[src/rtl/jtag_cmd_arb.sv]
// jtag_cmd_arb
// Two-port command arbiter and sequencer for the JTAG shift engine.
// Port 0 (VME slave) has fixed priority. Port 1 (configuration loader) is
// forced through after MAX_CONSEC back-to-back port-0 grants made while it
// was waiting. Each granted command runs through SETUP -> STRB -> WAIT_DT ->
// REL -> DONE. DONE issues a one-cycle ACK, with ERR set if the DTACK or
// busy-release wait timed out.
//
// Ports
//   FASTCLK, clr_pload      clock, async active-high reset
//   SLOWCLK_EN              engine slow-clock edge enable
//   REQ0/1, CMD0/1, DIN0/1  requester side
//   DTACK_B, JBUSY_B, JDOUT engine handshake and read-back
//   COMMAND, INDATA         command/data presented to the engine
//   STROBE, STRBCE          engine strobe and one-cycle strobe-edge enable
//   ACK0/1, ERR             completion pulses
//   RDATA                   TDO read-back from the last opcode-5 command
//   GNT, ARB_BUSY           granted port index, busy from grant through ACK
module jtag_cmd_arb #(
  parameter int               TMO_W      = 16,
  parameter logic [TMO_W-1:0] TMO_MAX    = 16'hFFF0,
  parameter int               MAX_CONSEC = 4
) (
  input  logic        FASTCLK,
  input  logic        clr_pload,
  input  logic        SLOWCLK_EN,
  input  logic        REQ0,
  input  logic        REQ1,
  input  logic [9:0]  CMD0,
  input  logic [9:0]  CMD1,
  input  logic [15:0] DIN0,
  input  logic [15:0] DIN1,
  input  logic        DTACK_B,
  input  logic        JBUSY_B,
  input  logic [15:0] JDOUT,
  output logic [9:0]  COMMAND,
  output logic [15:0] INDATA,
  output logic        STROBE,
  output logic        STRBCE,
  output logic        ACK0,
  output logic        ACK1,
  output logic        ERR,
  output logic [15:0] RDATA,
  output logic        GNT,
  output logic        ARB_BUSY
);

  typedef enum logic [2:0] {IDLE, SETUP, STRB, WAIT_DT, REL, DONE} state_t;

  localparam logic [2:0]       MAXC     = 3'(MAX_CONSEC);
  localparam logic [TMO_W-1:0] TMO_LAST = TMO_MAX - 1'b1;

  state_t           state;
  logic [2:0]       consec;
  logic [TMO_W-1:0] tmo;
  logic             hi_seen;  // JBUSY_B was high on the previous SLOWCLK_EN
  logic             err_lat;

  logic tmo_hit, win1, rel_ok;

  // Counter starts at 0 on state entry, so hitting TMO_MAX-1 means the
  // current cycle is the TMO_MAX-th one spent in the state.
  assign tmo_hit = (tmo >= TMO_LAST);
  assign win1    = REQ1 & (~REQ0 | (consec == MAXC));
  assign rel_ok  = SLOWCLK_EN & JBUSY_B & hi_seen;

  always_ff @(posedge FASTCLK or posedge clr_pload) begin
    if (clr_pload) begin
      state    <= IDLE;
      consec   <= '0;
      tmo      <= '0;
      hi_seen  <= 1'b0;
      err_lat  <= 1'b0;
      COMMAND  <= '0;
      INDATA   <= '0;
      STROBE   <= 1'b0;
      STRBCE   <= 1'b0;
      ACK0     <= 1'b0;
      ACK1     <= 1'b0;
      ERR      <= 1'b0;
      RDATA    <= '0;
      GNT      <= 1'b0;
      ARB_BUSY <= 1'b0;
    end else begin
      STRBCE <= 1'b0;
      ACK0   <= 1'b0;
      ACK1   <= 1'b0;
      ERR    <= 1'b0;
      case (state)
        IDLE: begin
          if (!REQ1) consec <= '0;
          if (REQ0 | REQ1) begin
            GNT      <= win1;
            ARB_BUSY <= 1'b1;
            err_lat  <= 1'b0;
            COMMAND  <= win1 ? CMD1 : CMD0;
            INDATA   <= win1 ? DIN1 : DIN0;
            if (win1) consec <= '0;
            else if (REQ1 && consec != 3'd7) consec <= consec + 1'b1;
            state <= SETUP;
          end
        end
        SETUP: begin
          STROBE <= 1'b1;
          STRBCE <= 1'b1;
          state  <= STRB;
        end
        STRB: begin
          tmo   <= '0;
          state <= WAIT_DT;
        end
        WAIT_DT: begin
          if (!DTACK_B || tmo_hit) begin
            if (!DTACK_B && COMMAND[5:0] == 6'd5) RDATA <= JDOUT;
            if (DTACK_B) err_lat <= 1'b1;
            STROBE  <= 1'b0;
            tmo     <= '0;
            hi_seen <= 1'b0;
            state   <= REL;
          end else if (tmo != '1) begin
            tmo <= tmo + 1'b1;
          end
        end
        REL: begin
          if (rel_ok || tmo_hit) begin
            ACK0  <= ~GNT;
            ACK1  <= GNT;
            ERR   <= err_lat | (tmo_hit & ~rel_ok);
            state <= DONE;
          end else begin
            if (tmo != '1) tmo <= tmo + 1'b1;
            if (SLOWCLK_EN) hi_seen <= JBUSY_B;
          end
        end
        DONE: begin
          ARB_BUSY <= 1'b0;
          state    <= IDLE;
        end
        default: state <= IDLE;
      endcase
    end
  end

endmodule
[config.mk]
export PLATFORM = asap7
export DESIGN_NAME = jtag_cmd_arb
export DESIGN_NICKNAME = d
export VERILOG_FILES = /design/src/rtl/jtag_cmd_arb.sv
export SDC_FILE = /design/constraint.sdc
export NUM_CORES = 1
export LEC_CHECK = 0
export ABC_AREA = 1
export BUFFER_PORTS_ARGS = -buffer_cell BUFx2_ASAP7_75t_R
export CAP_MARGIN = 20
export CORE_ASPECT_RATIO = 1.2
export CORE_MARGIN = 1
export CORE_UTILIZATION = 49
export CORNER = TC
export DETAILED_ROUTE_END_ITERATION = 8
export GPL_ROUTABILITY_DRIVEN = 0
export GPL_TIMING_DRIVEN = 1
export PLACE_DENSITY_LB_ADDON = 0.2
export SYNTH_ARGS = -nofsm -noshare
export SYNTH_HDL_FRONTEND = slang
export SYNTH_SLANG_ARGS = --single-unit
[constraint.sdc]
# times in ps, capacitances in fF
create_clock -name FASTCLK -period 295 [get_ports FASTCLK]
set_clock_uncertainty 10 [all_clocks]
set_input_delay 44.25 -clock FASTCLK [delete_from_list [all_inputs] [get_ports FASTCLK]]
set_output_delay 44.25 -clock FASTCLK [all_outputs]
set_load 0.5 [all_outputs]
[asap7_excerpts/config.mk]
# From asap7/config.mk (excerpt)
# A value set with ?= is a default, which the design's own settings replace.
export DONT_USE_CELLS          = *x1p*_ASAP7* *xp*_ASAP7*
export DONT_USE_CELLS          += SDF* ICG*
export PLACE_DENSITY ?= 0.60
export MIN_ROUTING_LAYER       ?= M2
export MIN_CLK_ROUTING_LAYER   ?= M4
export MAX_ROUTING_LAYER       ?= M7
[asap7_excerpts/tech.lef]
# From asap7/lef/asap7_tech_1x_201209.lef (excerpt)
LAYER M1
  TYPE ROUTING ;
  DIRECTION VERTICAL ;
  PITCH 0.036 ;
  WIDTH 0.018 ;
END M1
LAYER M2
  TYPE ROUTING ;
  DIRECTION HORIZONTAL ;
  WIDTH 0.018 ;
  PITCH 0.045 0.036 ;
END M2
LAYER M3
  TYPE ROUTING ;
  DIRECTION VERTICAL ;
  PITCH 0.036 ;
  WIDTH 0.018 ;
END M3
LAYER M4
  TYPE ROUTING ;
  DIRECTION HORIZONTAL ;
  PITCH 0.048 ;
  WIDTH 0.024 ;
END M4
LAYER M5
  TYPE ROUTING ;
  DIRECTION VERTICAL ;
  PITCH 0.048 ;
  WIDTH 0.024 ;
END M5
LAYER M6
  TYPE ROUTING ;
  DIRECTION HORIZONTAL ;
  PITCH 0.064 ;
  WIDTH 0.032 ;
END M6
LAYER M7
  TYPE ROUTING ;
  DIRECTION VERTICAL ;
  PITCH 0.064 ;
  WIDTH 0.032 ;
  TYPE ROUTING ;
  DIRECTION VERTICAL ;
END M7
# From asap7/lef/asap7sc7p5t_28_R_1x_220121a.lef (excerpt)
SITE asap7sc7p5t
  CLASS CORE ;
  SIZE 0.054 BY 0.270 ;
END asap7sc7p5t
[asap7_excerpts/setRC.tcl]
# From asap7/setRC.tcl (excerpt)
# Resistance in kohm and capacitance in fF, per um of wire. Final timing uses extracted values instead.
set_layer_rc -layer M2 -resistance 4.62311E-02 -capacitance 1.84542E-01
set_layer_rc -layer M3 -resistance 3.63251E-02 -capacitance 1.53955E-01
set_layer_rc -layer M4 -resistance 2.03083E-02 -capacitance 1.89434E-01
set_layer_rc -layer M5 -resistance 1.93005E-02 -capacitance 1.71593E-01
set_layer_rc -layer M6 -resistance 1.18619E-02 -capacitance 1.76146E-01
set_layer_rc -layer M7 -resistance 1.25311E-02 -capacitance 1.47030E-01
set_wire_rc -signal -resistance 3.23151E-02 -capacitance 1.73323E-01
set_wire_rc -clock -resistance 5.13971E-02 -capacitance 1.44549E-01
[asap7_excerpts/cells.lib]
/* Parts of the Liberty data used for synthesis and timing (excerpt, values as in the source).
   Cells: for some kinds of gate, the type with the most instances after synthesis (run 1). Some
   cells of the worst setup path after layout (run 1) are included. Some of that path's arcs have
   their delay table, with only the index points near the path's slews and loads. Units and nominal
   conditions, the same in each file, are given once. Other cells, attributes and tables are
   omitted. */
/* asap7/lib/NLDM/asap7sc7p5t_AO_RVT_TT_nldm_211120.lib.gz */
library (asap7sc7p5t_AO_RVT_TT_nldm_211120) {
  delay_model : table_lookup;
  capacitive_load_unit (1,ff);
  leakage_power_unit : "1pW";
  time_unit : "1ps";
  voltage_unit : "1V";
  nom_temperature : 25;
  nom_voltage : 0.7;
  operating_conditions (PVT_0P7V_25C) {
    process : 1;
    temperature : 25;
    voltage : 0.7;
  }
  lu_table_template (delay_template_7x7_x1) {
    variable_1 : input_net_transition;
    variable_2 : total_output_net_capacitance;
  }
  cell (AOI21x1_ASAP7_75t_R) {
    area : 0.11664;
    pin (Y) {
      direction : output;
      function : "(!A1 * !B) + (!A2 * !B)";
      timing () {
        related_pin : "A1";
        timing_sense : negative_unate;
        timing_type : combinational;
        cell_rise (delay_template_7x7_x1) {
          index_1 ("10, 20, 40");
          index_2 ("2.88, 5.76, 11.52");
          values ( \
            "19.7324, 31.0021, 53.3398", \
            "22.2574, 33.635, 56.0495", \
            "27.066, 38.7575, 61.2457" \
          );
        }
      }
    }
    pin (A1) {
      direction : input;
      capacitance : 1.11252;
    }
    pin (A2) {
      direction : input;
      capacitance : 0.963289;
    }
    pin (B) {
      direction : input;
      capacitance : 1.13437;
    }
  }
}
/* asap7/lib/NLDM/asap7sc7p5t_INVBUF_RVT_TT_nldm_220122.lib.gz */
library (asap7sc7p5t_INVBUF_RVT_TT_nldm_211120) {
  lu_table_template (delay_template_7x7_x1) {
    variable_1 : input_net_transition;
    variable_2 : total_output_net_capacitance;
  }
  cell (INVx1_ASAP7_75t_R) {
    area : 0.04374;
    leakage_power () {
      value : 51.1588;
    }
    pin (Y) {
      direction : output;
      function : "!A";
    }
    pin (A) {
      direction : input;
      capacitance : 0.619928;
    }
  }
  cell (INVx2_ASAP7_75t_R) {
    area : 0.05832;
    pin (Y) {
      direction : output;
      function : "!A";
      timing () {
        related_pin : "A";
        timing_sense : negative_unate;
        timing_type : combinational;
        cell_fall (delay_template_7x7_x1) {
          index_1 ("20, 40, 80, 160");
          index_2 ("5.76, 11.52");
          values ( \
            "18.1067, 27.4291", \
            "24.2315, 34.7631", \
            "32.6405, 46.77", \
            "43.4081, 62.7872" \
          );
        }
      }
    }
    pin (A) {
      direction : input;
      capacitance : 1.19281;
    }
  }
}
/* asap7/lib/NLDM/asap7sc7p5t_SEQ_RVT_TT_nldm_220123.lib */
library (asap7sc7p5t_SEQ_RVT_TT_nldm_220123) {
  lu_table_template (delay_template_7x7) {
    variable_1 : input_net_transition;
    variable_2 : total_output_net_capacitance;
  }
  cell (DFFASRHQNx1_ASAP7_75t_R) {
    area : 0.37908;
    leakage_power () {
      value : 288.555;
    }
    pin (QN) {
      direction : output;
      function : "IQN";
      timing () {
        related_pin : "CLK";
        timing_sense : non_unate;
        timing_type : rising_edge;
        cell_fall (delay_template_7x7) {
          index_1 ("20, 40");
          index_2 ("1.44, 2.88");
          values ( \
            "63.2169, 72.3062", \
            "68.8819, 77.9739" \
          );
        }
      }
    }
    pin (CLK) {
      direction : input;
      capacitance : 0.462899;
    }
    pin (D) {
      direction : input;
      capacitance : 0.561679;
    }
    pin (RESETN) {
      direction : input;
      capacitance : 0.73979;
    }
    pin (SETN) {
      direction : input;
      capacitance : 1.07945;
    }
    ff (IQN,IQNN) {
      clear : "!SETN";
      clocked_on : "CLK";
      next_state : "!D";
      preset : "!RESETN";
    }
  }
}
/* asap7/lib/NLDM/asap7sc7p5t_SIMPLE_RVT_TT_nldm_211120.lib.gz */
library (asap7sc7p5t_SIMPLE_RVT_TT_nldm_211120) {
  lu_table_template (delay_template_7x7_x1) {
    variable_1 : input_net_transition;
    variable_2 : total_output_net_capacitance;
  }
  cell (NAND2x1_ASAP7_75t_R) {
    area : 0.08748;
    leakage_power () {
      value : 91.2355;
    }
    pin (Y) {
      direction : output;
      function : "(!A) + (!B)";
    }
    pin (A) {
      direction : input;
      capacitance : 0.990183;
    }
    pin (B) {
      direction : input;
      capacitance : 0.990331;
    }
  }
  cell (NOR2x1_ASAP7_75t_R) {
    area : 0.08748;
    pin (Y) {
      direction : output;
      function : "(!A * !B)";
      timing () {
        related_pin : "B";
        timing_sense : negative_unate;
        timing_type : combinational;
        cell_rise (delay_template_7x7_x1) {
          index_1 ("20, 40");
          index_2 ("1.44, 2.88");
          values ( \
            "15.8252, 21.623", \
            "20.4139, 27.8606" \
          );
        }
      }
    }
    pin (A) {
      direction : input;
      capacitance : 1.00136;
    }
    pin (B) {
      direction : input;
      capacitance : 1.01718;
    }
  }
  cell (OR2x2_ASAP7_75t_R) {
    area : 0.08748;
    pin (Y) {
      direction : output;
      function : "(A) + (B)";
      timing () {
        related_pin : "A";
        timing_sense : positive_unate;
        timing_type : combinational;
        cell_fall (delay_template_7x7_x1) {
          index_1 ("10, 20, 40");
          index_2 ("1.44, 2.88, 5.76");
          values ( \
            "24.6665, 28.09, 33.7801", \
            "27.2694, 30.695, 36.3814", \
            "31.9169, 35.3714, 41.1203" \
          );
        }
      }
    }
    pin (A) {
      direction : input;
      capacitance : 0.506717;
    }
    pin (B) {
      direction : input;
      capacitance : 0.520764;
    }
  }
}
* The excerpt's cells in the synthesized netlist (run 1)
** Cells by type
- INVx1 :: count 128, area of all instances 5.599 um^2
- DFFASRHQNx1 :: count 73, area of all instances 27.673 um^2
- NAND2x1 :: count 56, area of all instances 4.899 um^2
- NOR2x1 :: count 23, area of all instances 2.012 um^2
- AOI21x1 :: count 12, area of all instances 1.400 um^2
- OR2x2 :: count 3, area of all instances 0.262 um^2
- INVx2 :: count 2, area of all instances 0.117 um^2
- types not in the excerpt (21) :: count 197, area of all instances 21.374 um^2
- all cells :: count 494, area of all instances 63.336 um^2

* Worst setup path after layout (run 1), arc by arc
Extracted parasitics: loads include the wires, and delays are computed at the effective capacitance, not at the whole load.
** Start of the path
- Kind :: reg2reg
- Launch clock arrival :: 63.1 ps
** Arc by arc
- DFFASRHQNx1 :: arc CLK to QN, edges rise to fall, input wire delay 0.0 ps, input slew 26.4 ps, load 1.94 fF, arc delay 68.1 ps, output arrival 131.3 ps
- NOR2x1 :: arc B to Y, edges fall to rise, input wire delay 0.2 ps, input slew 32.1 ps, load 2.68 fF, arc delay 24.3 ps, output arrival 155.8 ps
- NAND2x1 :: arc A to Y, edges rise to fall, input wire delay 0.4 ps, input slew 32.2 ps, load 1.97 fF, arc delay 16.8 ps, output arrival 173.0 ps
- AOI21x1 :: arc B to Y, edges fall to rise, input wire delay 0.1 ps, input slew 21.2 ps, load 2.12 fF, arc delay 20.9 ps, output arrival 194.0 ps
- AOI21x1 :: arc A2 to Y, edges rise to fall, input wire delay 0.1 ps, input slew 27.0 ps, load 1.86 fF, arc delay 15.8 ps, output arrival 210.0 ps
- AOI21x1 :: arc A1 to Y, edges fall to rise, input wire delay 0.1 ps, input slew 20.3 ps, load 8.11 fF, arc delay 42.3 ps, output arrival 252.4 ps
- INVx2 :: arc A to Y, edges rise to fall, input wire delay 1.0 ps, input slew 79.8 ps, load 5.90 fF, arc delay 32.7 ps, output arrival 286.1 ps
- OR2x2 :: arc A to Y, edges fall to fall, input wire delay 0.9 ps, input slew 38.7 ps, load 1.35 fF, arc delay 31.4 ps, output arrival 318.4 ps
- OAI21x1 :: arc B to Y, edges fall to rise, input wire delay 0.1 ps, input slew 11.3 ps, load 0.72 fF, arc delay 7.9 ps, output arrival 326.3 ps
** At the end point
- Arrival time :: 326.4 ps
- Data required time :: 329.9 ps
- Slack :: 3.5 ps

==> impl_metrics.ini, run 1 <==
[clock_network]
cts-root-buf = BUFx4
insertion_delay_ps = 65
htreeDepth = 3
clock_path_buffers = 2
clk_pin_slew_ps = 26
cts_sinks = 73
numCtsBuffers = 9
cts_tree = built

[synthesis]
yosys-top-cells-area = DFFASRHQNx1, OAI21x1, INVx1
syn_area_sq_um = 63.3
synthCells = 494
yosysMostFrequentCell = INVx1
synth_warnings = 1
async_flop_share_pct = 100
synthDistinctLibCells = 28
synth-main-ff-cell = DFFASRHQNx1
avgSynthCellArea_sq_um = 0.128
synth-seq-cells = 73
synth_top_area_share_pct = 43.7
yosys.area.top_type = DFFASRHQNx1
synth_sequential_area_ratio_pct = 43.7
netlist_top_cells_count = INVx1, DFFASRHQNx1, NAND2x1

[timing]
worst_pin_slew_ps = 143
max_freq_ghz = 3.43
setup_slack_ps = 3.53
slew_headroom_pct = 55.3
setup_viol = 0
finalHoldViolations = 0
fin_crit_sh_pct = 98.8
layout_min_cycle_time_ps = 291
maxSlewViolCount = 0
rsz0062_at_grt = yes

[pwr]
ir_worst_vdd_uv = 5240
p_per_area_mw_per_mm2 = 14600
leakagePower_nw = 62.9

[routing]
wirelength_um = 1360
antenna_left = 0
avgRoutedWirePerCell_um = 1.57
vias_per_cell = 5.83
route.detailed.drc = 0
drt-initial-drc-count = 86
firstDrtPassIters = 3
num_vias = 5036
route.m4.wl_um = 108
route.m3.wl_um = 721
detail_route.wirelength.m2_um = 448

[worst_setup_path]
worstPathRequired_ps = 330
critPathKind = reg -> reg
reg2reg_to = tmo[6]
r2r_setup_slack_ps = 4
reg2reg_from = tmo[5]
cp-startpoint = tmo[5]
crit_family = compound AO/OA/AOI/OAI gates
path_cells = NOR2x1 > NAND2x1 > AOI21x1 > AOI21x1 > AOI21x1 > INVx2 > OR2x2 > OAI21x1
start_kind = flop
critPathBufInv = 1
worst_path_most_repeated_cell = AOI21x1
slowest_delay_ps = 68
crit_arrival_ps = 326
reg2reg_depth = 8
crit_fanout = 7
cp_slowest_cell = DFFASRHQNx1
worstSetupEndpointType = flop

[floorplan]
design.core.area_sq_um = 125
pin_count = 124
dieArea_sq_um = 179
die_h_um = 14.5
rows = 45
initial_core_util_pct = 50.5
die_w_um = 12.4

[place]
placed_cells = 789
place_ws_ps = 1.89
dp_hpwl_um = 1040
place.port_buffers = 123

[global_route]
track_usage_pct = 9.26
grt_pass1_vias = 4778
grt_pass1_wl_um = 2170
overflow = 0
grt_max_degree = 44

[finish]
nNetsFinal = 844
diodes = 0
drive_gt1_share_pct = 37.5
fillers = 666
multiInputGateArea_sq_um = 28.3
regArea_sq_um = 27.7
area_growth_pct = 35.1
final_cells = 864

[flow_run]
max-cap-violations = 0

[min_path]
min_path_type = in -> async

[outcome]
status = finished clean
## cells in the final DEF (no fill, tap or decap), types with 2 or more instances in the layout
| master | instances |
|---|---|
| BUFx6f | 4 |
| TIEHIx1 | 73 |
| INVx4 | 2 |
| NOR2x2 | 6 |
| OAI21x1 | 51 |
| BUFx2 | 165 |
| NOR2x1 | 22 |
| DFFASRHQNx1 | 73 |
| OR2x2 | 3 |
| BUFx4 | 9 |
| OA21x2 | 30 |
| XOR2x2 | 2 |
| OR3x1 | 6 |
| OR4x1 | 2 |
| NOR3x1 | 3 |
| AND2x2 | 13 |
| NAND2x1 | 55 |
| AO21x1 | 18 |
| AND3x1 | 13 |
| INVx2 | 3 |
| INVx1 | 126 |
| AOI21x1 | 12 |
| INVx3 | 2 |
| BUFx3 | 44 |
| AO22x1 | 26 |
| NAND2x2 | 2 |
## per-layer routing
layer | global-route usage, % | part of all wire [%] | up-vias
M1 | - | - | 2006
M2 | 18.2 | 33 | 2673
M3 | 19.5 | 53 | 269
M4 | 3.03 | 8.0 | 88
M5 | 4.47 | 5.7 | 0
M6 | 0 | 0 | 0
M7 | 0 | 0 | -
## through the flow
stage	hold slack [ps]	setup TNS (ps)	utilization (%)	power, W	area [sq um]
2_1_floorplan	38.4	-11.8	-	0.000855	66.6
3_3_place_gp	46.2	0	63.2	0.00103	79.2
3_5_place_dp	46.5	0	63.2	0.00104	79.2
4_1_cts	0.0781	0	65.7	0.00123	82.3
5_1_grt	0.105	-24.9	68.3	0.00130	85.6
6_report	1.49	0	68.3	0.00125	85.6
## final cells by class
type | instances | share of cell area, %
clock buffer | 11 | 1.40
clock inverter | 5 | 0.545
inverter | 130 | 6.73
multi-input combinational | 270 | 33.0
sequential | 73 | 32.3
tap | 90 | 3.07
tie | 73 | 3.73
timing repair buffer | 212 | 19.1
## power breakdown
part / switching [W] / leakage, nW / internal, W
combinational: 0.000327 / 49.2 / 0.000293
sequential: 0.0000418 / 11.7 / 0.000392
clock: 0.000112 / 2.01 / 0.0000814
## cell families (layout without fill, tap and decap cells)
family | count (synthesis) | count (layout) | share of synthesized area (%)
and+or+nand+nor | 127 | 127 | 18.6
other | 1 | 73 | 0.0691
AOI/OAI and AO/OA | 140 | 140 | 25.0
DFF | 73 | 73 | 43.7
xor gates and xnor gates | 3 | 3 | 0.783
buffers and inverters | 150 | 358 | 11.9
## worst max-delay path by stage
stage	slack (ps)	cells past startpoint	endpoint
after global placement	10	8	tmo[1]
after global routing	-6	8	tmo[9]
after CTS	0.8	8	tmo[1]
final	4	8	tmo[6]
after floorplan	-4	8	tmo[4]
after detailed placement	2	8	tmo[10]
## worst reg2reg max path: cells and delay by family, from the launching register on
family / cells / stage delay [ps]
buffers and inverters: 1 / 34
AOI/OAI and AO/OA: 4 / 87
DFF: 1 / 68
and+or+nand+nor: 3 / 74
## sequential cells by signal, summed over array words and instances, names as in the netlist
signal    count
INDATA       16
RDATA        16
tmo          16
COMMAND      10
consec        3
state         3
ACK0          1
ACK1          1
ARB_BUSY      1
ERR           1
GNT           1
STRBCE        1
STROBE        1
err_lat       1
hi_seen       1
## what timing repair did
item | CTS | global route
endpoints found under the hold margin | 16 | 24
gates cloned | 0 | 1
resized for setup | 0 | 5
hold buffers | 17 | 24
pin swaps | 0 | 15
endpoints found under the setup margin | 2 | 14
setup buffers | 3 | 14
Power figures use the tool's default switching activity.
==> run 2: changes to the inputs <==
--- a/config.mk
+++ b/config.mk
@@ -10,8 +10,9 @@
 export CAP_MARGIN = 20
 export CORE_ASPECT_RATIO = 1.2
 export CORE_MARGIN = 1
-export CORE_UTILIZATION = 49
+export CORE_UTILIZATION = 50
 export CORNER = TC
+export CTS_BUF_LIST = BUFx8_ASAP7_75t_R
 export DETAILED_ROUTE_END_ITERATION = 8
 export GPL_ROUTABILITY_DRIVEN = 0
 export GPL_TIMING_DRIVEN = 1
==> run 2 against run 1 <==
Net effect: first-iteration DRC count is 21% higher; via count is 3.0% lower; routed wire length is 4.0% lower; clock-buffer cell count is 2 lower; sequential power hardly changed; core utilization is 1.4 points lower; register-to-register slack better by 3 ps; critical path type unchanged; largest power group unchanged.
==> impl_metrics.ini, run 2 (synthesis gave the netlist of run 1 again) <==
[floorplan]
initial_core_util_pct = 51.1
die_h_um = 14.3
rows = 45
dieArea_sq_um = 176
pin_count = 124
die_w_um = 12.3
design.core.area_sq_um = 124

[timing]
fin_crit_sh_pct = 97.8
slew_headroom_pct = 59.9
worst_pin_slew_ps = 128
fin_hold_ws_ps = 4.65
maxSlewViolCount = 0
layout_min_cycle_time_ps = 288
finalHoldViolations = 0
rsz0062_at_grt = yes
setup_viol = 0
max_freq_ghz = 3.47

[worst_setup_path]
cp_slowest_cell = DFFASRHQNx1
worstPathRequired_ps = 321
slowest_delay_ps = 75
worst_path_most_repeated_cell = AOI21x1
crit_family = compound AO/OA/AOI/OAI gates
crit_fanout = 8
worstSetupEndpointType = flop
start_kind = flop
crit_arrival_ps = 314
critPathBufInv = 2
critPathKind = reg -> reg
path_cells = INVx1 > NAND2x1 > AOI21x1 > AOI21x1 > AOI21x1 > BUFx6f > AND2x2 > AO21x1

[place]
dp_hpwl_um = 1020
placed_cell_area_sq_um = 79.1
place.port_buffers = 123

[routing]
vias_per_cell = 5.92
route.detailed.drc = 0
drt-initial-drc-count = 104
antenna_left = 0
firstDrtPassIters = 3
wirelength_um = 1300
num_vias = 4884
avgRoutedWirePerCell_um = 1.58

[global_route]
grt_pass1_vias = 4861
grt_pass1_wl_um = 2130
track_usage_pct = 9.21
grt_max_degree = 45
overflow = 0

[pwr]
leakagePower_nw = 59.1
p_per_area_mw_per_mm2 = 15300
ir_worst_vdd_uv = 6140

[clock_network]
clk_pin_slew_ps = 17
insertion_delay_ps = 53
clock_path_buffers = 2
cts_sinks = 73
htreeDepth = 3
cts_tree = built
numCtsBuffers = 9
cts-root-buf = BUFx8

[flow_run]
max-cap-violations = 0

[finish]
fillers = 696
diodes = 0
nNetsFinal = 806
area_growth_pct = 31.0
drive_gt1_share_pct = 33.7
postLayoutCellArea_sq_um = 83.0
final_cell_mix = BUFx2, INVx1, DFFASRHQNx1, TIEHIx1, NAND2x1
multiInputGateArea_sq_um = 28.2
largestRegisters = INDATA (16), RDATA (16), tmo (16)
layout_commonest_cell = BUFx2
regArea_sq_um = 27.7

[min_path]
min_path_type = in -> async

[outcome]
status = finished clean
[run 2: final timing paths]
check / from / endpoint / cells past startpoint / slack (ps)
max in group asynchronous: clr_pload / tmo[1] / 3 / 181
min: clr_pload / tmo[15] / 2 / 5
max: tmo[7] / tmo[10] / 8 / 7
min in group FASTCLK: DIN1[1] / INDATA[1] / 4 / 13
max reg2reg: tmo[7] / tmo[10] / 8 / 7
min reg2reg: STROBE / STROBE / 1 / 46
[run 2: layout make-up]
cell class / count / share of cell area (%)
sequential: 73 / 33.4
clock inverter: 6 / 0.527
clock buffer: 9 / 1.90
timing repair buffer: 174 / 16.3
multi-input combinational: 270 / 34.0
inverter: 130 / 6.92
tap: 90 / 3.16
tie: 73 / 3.85
[run 2: metrics by stage]
| step | power, W | std cells | setup slack, ps | setup TNS [ps] | utilization (%) |
|---|---|---|---|---|---|
| floorplan | 0.000855 | 566 | -3.77 | -11.8 | - |
| global placement | 0.00103 | 788 | 8.60 | 0 | 63.8 |
| detailed placement | 0.00104 | 788 | -4.17 | -4.17 | 63.8 |
| CTS | 0.00126 | 819 | -1.46 | -1.46 | 66.4 |
| global route | 0.00132 | 825 | -3.26 | -7.43 | 66.9 |
| finish | 0.00127 | 825 | 6.61 | 0 | 66.9 |
[run 2: report_power, final]
group	leakage (nW)	internal [W]	switching, W
Sequential	11.7	0.000394	0.0000426
Clock	2.61	0.000111	0.000112
Combinational	44.8	0.000286	0.000320
[run 2: repair_timing]
item / CTS / global route
endpoints found under the setup margin: 1 / 16
endpoints found under the hold margin: 16 / 0
setup buffers: 0 / 6
gates resized for setup: 1 / 2
pin swaps: 0 / 2
hold buffers: 16 / 0
[run 2: metal layers]
metal / part of all wire, % / vias to the layer above / wire, um / track usage (%)
M2: 33 / 2607 / 425 / 18.1
M6: 0 / 0 / 0 / 0
M5: 5.5 / 0 / 71 / 3.60
M3: 51 / 275 / 664 / 19.2
M7: 0 / - / 0 / 0
M4: 11 / 72 / 139 / 4.19
M1: - / 1930 / - / -
==> run 3: changes to the inputs <==
--- a/config.mk
+++ b/config.mk
@@ -13,6 +13,7 @@
 export CORE_UTILIZATION = 50
 export CORNER = TC
 export CTS_BUF_LIST = BUFx8_ASAP7_75t_R
+export CTS_CLUSTER_SIZE = 24
 export DETAILED_ROUTE_END_ITERATION = 8
 export GPL_ROUTABILITY_DRIVEN = 0
 export GPL_TIMING_DRIVEN = 1
==> constraint.sdc (replaced) <==
# times in ps, capacitances in fF
create_clock -name FASTCLK -period 295 [get_ports FASTCLK]
set_clock_uncertainty 10 [all_clocks]
set_input_delay 59 -clock FASTCLK [delete_from_list [all_inputs] [get_ports FASTCLK]]
set_output_delay 59 -clock FASTCLK [all_outputs]
set_load 0.5 [all_outputs]
==> run 3 against run 2 <==
Net effect: worst hold slack improved by 7.5 ps; cell count fell by 1.7%; cell area fell by 1.1%; register-to-register slack barely moved; global-route usage fell by 0.086 points; first-iteration DRC count fell by 31%; power fell by 0.54%; critical path depth rose by 1.
==> impl_metrics.ini, run 3 (synthesis gave the netlist of run 1 again) <==
[outcome]
status = finished clean

[clock_network]
numCtsBuffers = 9
clk_pin_slew_ps = 16
htreeDepth = 3
cts_sinks = 73
cts_hold_buf = 0
cts_tree = built
cts-root-buf = BUFx8
clock_path_buffers = 2
insertion_delay_ps = 54

[worst_setup_path]
path_cells = NOR2x2 > NAND2x2 > AOI21x1 > AOI21x1 > AOI21x1 > BUFx6f > NOR2x2 > NAND2x1 > NAND2x1
critPathKind = reg -> reg
worst_path_most_repeated_cell = AOI21x1
start_kind = flop
worstPathRequired_ps = 321
slowest_delay_ps = 69
cp_slowest_cell = DFFASRHQNx1
crit_arrival_ps = 315
crit_fanout = 6
worstSetupEndpointType = flop

[floorplan]
die_w_um = 12.3
rows = 45
dieArea_sq_um = 176
die_h_um = 14.3
pin_count = 124
design.core.area_sq_um = 124
initial_core_util_pct = 51.1

[routing]
top_layer = M5
firstDrtPassIters = 3
drt-initial-drc-count = 72
detail_route.wirelength.m2_um = 434
num_vias = 4873
route.detailed.drc = 0
antenna_left = 0
wirelength_um = 1290
vias_per_cell = 6.01
route.m3.wl_um = 626
avgRoutedWirePerCell_um = 1.59
route.m4.wl_um = 142

[finish]
drive_gt1_share_pct = 32.9
fillers = 662
final_cells = 811
largestRegisters = INDATA (16), RDATA (16), tmo (16)
regArea_sq_um = 27.7
multiInputGateArea_sq_um = 28.2
final_cell_mix = INVx1, BUFx2, DFFASRHQNx1, TIEHIx1, NAND2x1
area_growth_pct = 29.5
layout_commonest_cell = INVx1
postLayoutCellArea_sq_um = 82.0
diodes = 0
nNetsFinal = 792
fin_util_pct = 66.1

[place]
placed_cell_area_sq_um = 79.1
place.port_buffers = 123
place_ws_ps = 5.35
dp_hpwl_um = 1020
placed_cells = 788

[flow_run]
max-cap-violations = 0

[global_route]
grt_max_degree = 56
track_usage_pct = 9.13
overflow = 0
grt_pass1_wl_um = 2120
grt_pass1_vias = 4782

[timing]
maxSlewViolCount = 0
layout_min_cycle_time_ps = 289
setup_viol = 0
setup_slack_ps = 5.87
finalHoldViolations = 0
rsz0062_at_grt = yes
slew_headroom_pct = 70.9
max_freq_ghz = 3.46
worst_pin_slew_ps = 93.0
fin_crit_sh_pct = 98.0

[pwr]
total_power_w = 0.00126
leakagePower_nw = 58.5
p_per_area_mw_per_mm2 = 15400
ir_worst_vdd_uv = 6320

[min_path]
min_path_type = in -> async
run 3: cell count changes in the layout (fill, tap and decap cells not counted), sizes merged:
cell  before  now
BUF      183  169
run 3: cell type report:
| type | instances | share of cell area [%] |
|---|---|---|
| multi-input cells | 270 | 34.4 |
| flip-flops and latches | 73 | 33.7 |
| tie cells | 73 | 3.89 |
| inverters | 130 | 7.04 |
| clock buffers | 9 | 1.92 |
| well taps | 90 | 3.20 |
| repair buffers | 160 | 15.3 |
| clock inverters | 6 | 0.533 |
run 3: routing by layer:
metal	global-route usage (%)	vias up
M7	0	-
M6	0	0
M5	4.54	0
M4	4.01	77
M3	18.1	292
M2	18.3	2603
M1	-	1901
run 3: repair_timing:
action,CTS,global route
setup endpoints to repair,0,14
gates resized for setup,0,6
setup buffers,0,8
run 3: final timing paths:
path / from / end / slack, ps / cells past startpoint
max in group asynchronous: clr_pload / tmo[10] / 165 / 3
min in group FASTCLK: JDOUT[2] / RDATA[2] / 13 / 3
setup reg to reg: tmo[1] / tmo[7] / 6 / 9
hold reg to reg: hi_seen / hi_seen / 46 / 1
setup / recovery: tmo[1] / tmo[7] / 6 / 9
hold / removal: clr_pload / RDATA[12] / 12 / 2
run 3: worst max-delay path: cells and delay by family, from the launching register on:
kind / cells / cell delay [ps]
simple gates: 5 / 92
buf+inv: 1 / 28
compound gates: 3 / 71
flops: 1 / 69
run 3: report_power, final:
group          internal (W)  switching (W)  leakage, nW  total, W
logic              0.000282       0.000319         44.2  0.000601
clock network      0.000111       0.000111         2.61  0.000222
registers          0.000394      0.0000426         11.7  0.000437
run 3: through the flow:
stage | setup TNS, ps | hold slack [ps]
3_3_place_gp | 0 | 46.2
6_report | 0 | 12.1
4_1_cts | 0 | 12.4
5_1_grt | -13.1 | 10.2
3_5_place_dp | 0 | 46.8
2_1_floorplan | -11.8 | 44.8
